<file path="src/rtl/ball_engine.sv">
// Multi-ball sprite engine: per-frame motion/bounce during vertical blanking and
// a two-stage filled-circle renderer feeding the VGA pins.
module ball_engine #(
  parameter int NUM_BALLS = 4,
  parameter int IDX_W     = 2,
  parameter int RADIUS_W  = 3,
  parameter int STEP_W    = 4,
  parameter int H_ACTIVE  = 640,
  parameter int V_ACTIVE  = 480
) (
  input  logic                clk,
  input  logic                rst,
  input  logic [10:0]         vcounter,
  input  logic [11:0]         hcounter,
  input  logic                visible,
  input  logic [RADIUS_W-1:0] radius,
  input  logic                run,
  input  logic                load,
  input  logic [IDX_W-1:0]    load_idx,
  input  logic [10:0]         load_x,
  input  logic [10:0]         load_y,
  input  logic [STEP_W-1:0]   load_dx,
  input  logic [STEP_W-1:0]   load_dy,
  input  logic [2:0]          load_color,
  output logic                update_done,
  output logic                VGA_R,
  output logic                VGA_G,
  output logic                VGA_B
);

  localparam int RW2 = 2 * RADIUS_W;

  typedef enum logic [1:0] {IDLE, UPD, DONE} state_t;

  state_t                state;
  logic [IDX_W-1:0]      idx;
  logic [RADIUS_W-1:0]   r_q;
  logic                  cond_q;
  logic                  frame_cond;
  logic                  sof;

  logic [10:0]           bx   [NUM_BALLS];
  logic [10:0]           by   [NUM_BALLS];
  logic [STEP_W-1:0]     bdx  [NUM_BALLS];
  logic [STEP_W-1:0]     bdy  [NUM_BALLS];
  logic [2:0]            bcol [NUM_BALLS];
  logic [NUM_BALLS-1:0]  bact;

  logic [23:0]           sqh1 [NUM_BALLS];
  logic [23:0]           sqv1 [NUM_BALLS];
  logic [2:0]            col1 [NUM_BALLS];
  logic [NUM_BALLS-1:0]  act1;
  logic [RW2-1:0]        rsq1;
  logic                  vis1;
  logic [2:0]            pix;

  // One axis step: returns {new position, new velocity}; bounces clamp to the
  // edge-minus-radius and reverse the velocity.
  function automatic logic [10+STEP_W:0] move_axis(input logic [10:0] p,
                                                   input logic [STEP_W-1:0] d,
                                                   input logic [RADIUS_W-1:0] r,
                                                   input logic [12:0] lim);
    logic signed [12:0] n, lo, hi;
    logic [STEP_W-1:0]  nd;
    n  = $signed({2'b00, p}) + $signed({{(13-STEP_W){d[STEP_W-1]}}, d});
    lo = $signed({{(13-RADIUS_W){1'b0}}, r});
    hi = $signed(lim) - 13'sd1 - lo;
    nd = -d;
    if (d[STEP_W-1] && (n < lo)) return {lo[10:0], nd};
    else if (!d[STEP_W-1] && (d != '0) && (n > hi)) return {hi[10:0], nd};
    else return {n[10:0], d};
  endfunction

  function automatic logic [11:0] absdiff(input logic [11:0] a, input logic [11:0] b);
    return (a >= b) ? (a - b) : (b - a);
  endfunction

  function automatic logic [23:0] sq12(input logic [11:0] a);
    return {12'd0, a} * {12'd0, a};
  endfunction

  assign frame_cond = (vcounter == 11'(V_ACTIVE)) && (hcounter == 12'd0);
  assign sof        = frame_cond && !cond_q;

  // Frame-update FSM and ball slot storage; a load is written last so it wins
  // over the update of the same slot.
  always_ff @(posedge clk) begin
    if (rst) begin
      state       <= IDLE;
      idx         <= '0;
      update_done <= 1'b0;
      r_q         <= '0;
      cond_q      <= 1'b0;
      bact        <= '0;
      for (int i = 0; i < NUM_BALLS; i++) begin
        bx[i]   <= 11'd0;
        by[i]   <= 11'd0;
        bdx[i]  <= '0;
        bdy[i]  <= '0;
        bcol[i] <= 3'd0;
      end
    end else begin
      cond_q      <= frame_cond;
      update_done <= 1'b0;
      case (state)
        IDLE: begin
          if (sof) begin
            state <= UPD;
            idx   <= '0;
            r_q   <= radius;
          end
        end
        UPD: begin
          if (bact[idx] && run) begin
            {bx[idx], bdx[idx]} <= move_axis(bx[idx], bdx[idx], r_q, 13'(H_ACTIVE));
            {by[idx], bdy[idx]} <= move_axis(by[idx], bdy[idx], r_q, 13'(V_ACTIVE));
          end
          if (idx == IDX_W'(NUM_BALLS - 1)) begin
            state       <= DONE;
            update_done <= 1'b1;
          end else begin
            idx <= idx + 1'b1;
          end
        end
        DONE:    state <= IDLE;
        default: state <= IDLE;
      endcase
      if (load && (32'(load_idx) < NUM_BALLS)) begin
        bx[load_idx]   <= load_x;
        by[load_idx]   <= load_y;
        bdx[load_idx]  <= load_dx;
        bdy[load_idx]  <= load_dy;
        bcol[load_idx] <= load_color;
        bact[load_idx] <= 1'b1;
      end
    end
  end

  // Draw stage 1: squared distances per ball plus the context they are judged against.
  always_ff @(posedge clk) begin
    if (rst) begin
      vis1 <= 1'b0;
      act1 <= '0;
      rsq1 <= '0;
      for (int i = 0; i < NUM_BALLS; i++) begin
        sqh1[i] <= 24'd0;
        sqv1[i] <= 24'd0;
        col1[i] <= 3'd0;
      end
    end else begin
      vis1 <= visible;
      act1 <= bact;
      rsq1 <= RW2'(r_q) * RW2'(r_q);
      for (int i = 0; i < NUM_BALLS; i++) begin
        sqh1[i] <= sq12(absdiff(hcounter, {1'b0, bx[i]}));
        sqv1[i] <= sq12(absdiff({1'b0, vcounter}, {1'b0, by[i]}));
        col1[i] <= bcol[i];
      end
    end
  end

  // Draw stage 2 compare: descending scan so the lowest-index hit is left standing.
  always_comb begin
    pix = 3'b000;
    for (int i = NUM_BALLS - 1; i >= 0; i--) begin
      pix = (act1[i] && (({1'b0, sqh1[i]} + {1'b0, sqv1[i]}) <= 25'(rsq1))) ? col1[i] : pix;
    end
  end

  // Draw stage 2 output register, blanked outside active video.
  always_ff @(posedge clk) begin
    if (rst) begin
      {VGA_R, VGA_G, VGA_B} <= 3'b000;
    end else begin
      {VGA_R, VGA_G, VGA_B} <= vis1 ? pix : 3'b000;
    end
  end

endmodule

</file>
<file path="config.mk">
export PLATFORM = ihp-sg13g2
export DESIGN_NAME = ball_engine
export DESIGN_NICKNAME = d
export VERILOG_FILES = /design/src/rtl/ball_engine.sv
export SDC_FILE = /design/constraint.sdc
export NUM_CORES = 2
export LEC_CHECK = 0
export BUFFER_PORTS_ARGS = -buffer_cell sg13g2_buf_2
export CAP_MARGIN = 20
export CORE_AREA = 20 20 497 500
export CTS_BUF_LIST = sg13g2_buf_8
export DETAILED_ROUTE_END_ITERATION = 10
export DIE_AREA = 0 0 517 520
export PLACE_DENSITY = 0.7
export SLEW_MARGIN = 20
export SYNTH_ARGS = -nofsm -noshare
export SYNTH_HDL_FRONTEND = slang
export SYNTH_SLANG_ARGS = --single-unit
export TNS_END_PERCENT = 30
</file>
<file path="constraint.sdc">
create_clock -name clk -period 13.75 [get_ports clk]
set_clock_uncertainty 0.2 [all_clocks]
set_input_delay 0.6875 -clock clk [delete_from_list [all_inputs] [get_ports clk]]
set_output_delay 0.6875 -clock clk [all_outputs]
set_load 0.02 [all_outputs]
</file>
==> impl_metrics.json <==
{
  "slew_headroom_pct": 64.5,
  "final_util_pct": 51.4,
  "grt_pass1_vias": 68365,
  "leakage_nw": 7240,
  "drt_iter0_drc": 5808,
  "power.density_mw_per_mm2": 71.2,
  "vias_per_cell": 7.04,
  "setup_ws_ps": 7200,
  "synth_comb_area_leader": "simple AND/OR/NAND/NOR gates",
  "synth_warnings": 1,
  "crit_slowest_cell": "nor4_1",
  "cts_setup_buffers": 0,
  "die_h_um": 520,
  "fin_crit_sh_pct": 47.7,
  "place_congestion": 0.557,
  "setup_viol": 0,
  "area_growth_pct": -6.30,
  "start_util_pct": 54.8,
  "cts_num_sinks": 346,
  "drc": 0,
  "cts_max_level": 3,
  "final_common_cell": "nor2_1",
  "final_cell_mix": "nor2_1, nand2_1, o21ai_1",
  "layout.nets": 10600,
  "core_mm2": 0.227,
  "period_needed_ps": 6550,
  "startpoint_type": "primary input",
  "taps": 0,
  "cts_hold_buf": 0,
  "fin_tns_setup_ps": 0,
  "slew_viol_final": 0,
  "synth_compound_gate_area_share_pct": 22.5,
  "ctsResizeCount": 0,
  "path_clk_slew_ps": 40,
  "layout-drive-gt1-share_pct": 2.29,
  "fmax_ghz": 0.153,
  "critPathMaxStageDelay_ps": 610,
  "yosysUniqueCellTypes": 40,
  "max-cap-violations": 0,
  "worstSetupPathType": "primary input to register",
  "grtUsageTotal_pct": 13.4,
  "ir_drop_mv": 11.6,
  "cp_max_fo": 8,
  "numCtsBuffers": 54,
  "post-place-ws_ps": 7020,
  "whs_ps": 58.6,
  "grt_pass1_wl_mm": 450,
  "final_hold_viol_count": 0,
  "rsz0062_at_grt": "false",
  "syn_area_per_cell_um2": 11.1,
  "worstMarginPinSlew_ps": 889,
  "cts_max_path_buffers": 3,
  "stdcell_count": 10549,
  "dp_hpwl_mm": 240,
  "synth-xor-area-share_pct": 11.7,
  "drv_fanout": 0,
  "io_pins": 70,
  "port_buffers": 69,
  "grt_max_degree": 9,
  "synth-seq-cells": 346,
  "die_w_um": 517,
  "synth_mux_area_share_pct": 3.71,
  "yosys.area_share.simple_pct": 33.5,
  "cts-root-buf": "buf_8",
  "drt-total-wl_mm": 292,
  "hold_path_class": "register to register",
  "antenna_found_initial": 5,
  "worstPathArrival_ps": 6560,
  "cp_top_family": "simple AND/OR/NAND/NOR gates",
  "synth_area_mm2": 0.124,
  "drt_pass1_iterations": 5,
  "path_buf_inv": 3,
  "globalRouteOverflowTotal": 0,
  "drtAntennaViolNets": 0,
  "die-area_mm2": 0.269,
  "clk_latency_ps": 350,
  "routedWlPerCell_um": 27.7,
  "rows": 126,
  "status": "completed",
  "synth-seq-area-share_pct": 13.6,
  "crit_required_ps": 13760,
  "synth_flop_cell": "dfrbpq_1",
  "dp.cells": 10478,
  "syn_inst": 11188,
  "cts_tree": "done",
  "num_vias": 74272,
  "end_kind": "register"
}
## per-stage QoR
stage | area (µm²) | total power (W)
floorplan | 127000 | 0.00688
global placement | 115000 | 0.00747
detailed placement | 115000 | 0.00761
CTS | 117000 | 0.00824
global route | 117000 | 0.00898
finish | 117000 | 0.00830
## power by group
part / switching (W) / internal (W)
Combinational: 0.00357 / 0.00236
Clock: 0.000274 / 0.000308
Sequential: 0.000113 / 0.00166
## cells in the mapped netlist, types with 12 or more instances
cell | number | area, µm²
nand3b_1 | 38 | 483
nand2_2 | 12 | 131
nor3_2 | 18 | 294
mux4_1 | 34 | 1300
a21oi_2 | 34 | 494
buf_4 | 250 | 3630
nor2b_1 | 211 | 1910
a21oi_1 | 837 | 7590
and2_1 | 223 | 2020
nor3_1 | 413 | 3750
buf_2 | 467 | 4240
buf_1 | 983 | 7130
a22oi_1 | 270 | 2930
a21o_1 | 230 | 2920
xnor2_1 | 725 | 10500
nand3_1 | 361 | 3270
o21ai_1 | 1063 | 9640
nand4_1 | 137 | 1490
xor2_1 | 280 | 4060
and4_1 | 56 | 813
nor2_2 | 21 | 229
or2_1 | 185 | 1680
nand2_1 | 1221 | 8860
dfrbpq_1 | 346 | 17000
nor4_1 | 155 | 1690
mux2_1 | 183 | 3320
a221oi_1 | 305 | 4430
or4_1 | 49 | 711
nand2b_1 | 262 | 2380
buf_8 | 87 | 2050
and3_1 | 92 | 1170
nor2_1 | 1296 | 9410
inv_1 | 225 | 1220
or3_1 | 87 | 1100
## routing by layer
layer	wire length [µm]	share of wire, %	up-vias	track usage (%)
Metal1	-	-	36200	-
Metal2	136000	46	34320	31.4
Metal3	134000	46	3635	22.2
Metal4	21900	7.5	117	0.676
Metal5	844	0.29	-	0.00755
## worst register-to-register path, stage delays in order (launching register included)
cell      delay [ps]
dfrbpq_1         340
inv_1            210
a221oi_1         330
nand3_1          250
nor4_1           590
nor4_1           200
nor4_1           610
buf_1            290
nand2_1          170
xor2_1           330
nor4_1           110
o21ai_1          100
nand4_1          280
xnor2_1          180
xnor2_1          180
o21ai_1           80
o21ai_1           70
a221oi_1         360
a221oi_1         180
or4_1            290
a21oi_2          110
a21oi_2           40
or2_1            110
a22oi_1          140
a21oi_2          110
o21ai_1          210
nand3_1          140
a21oi_2           90
## state kept, by name (all words and copies together) (netlist names), 2 cells and up
name and count:
bx 44, act1 4, bdy 16, sqh1 92
rsq1 5, by 44, col1 12, bcol 12
sqv1 84, state 2, bact 4, bdx 16
idx 2, r_q 3
## area by class of cell
type                       instances  area, µm²
antenna                            3       16.3
clock buffer                      57       1340
clock inverter                    11       65.3
fill                           14067     110000
inverter                         233       1280
multi-input combinational       8817      88900
sequential                       346      17000
tie                              346       2510
timing repair buffer             736       5470
## final timing paths
check	start	endpoint	slack (ps)	depth (start not counted)
worst max-delay path	hcounter[7]	sqh1[2][21]$_SDFF_PP0_	7200	29
worst max register to register	bx[21]$_SDFF_PP0_	sqh1[2][21]$_SDFF_PP0_	7340	27
worst min register to register	bcol[0][0]$_DFF_P_	col1[0][0]$_DFF_P_	60	1
worst min-delay path	bcol[0][0]$_DFF_P_	col1[0][0]$_DFF_P_	60	1
## kinds of logic (layout without fill, tap and decap cells)
| logic type | count (synthesis) | count (layout) |
|---|---|---|
| simple gates | 4856 | 4856 |
| flops | 346 | 346 |
| mux | 217 | 217 |
| compound gates | 2739 | 2739 |
| xor+xnor | 1005 | 1005 |
| other cells | 1 | 349 |
| buf+inv | 2024 | 1037 |
Note: power is estimated with default switching activity, not from simulation.
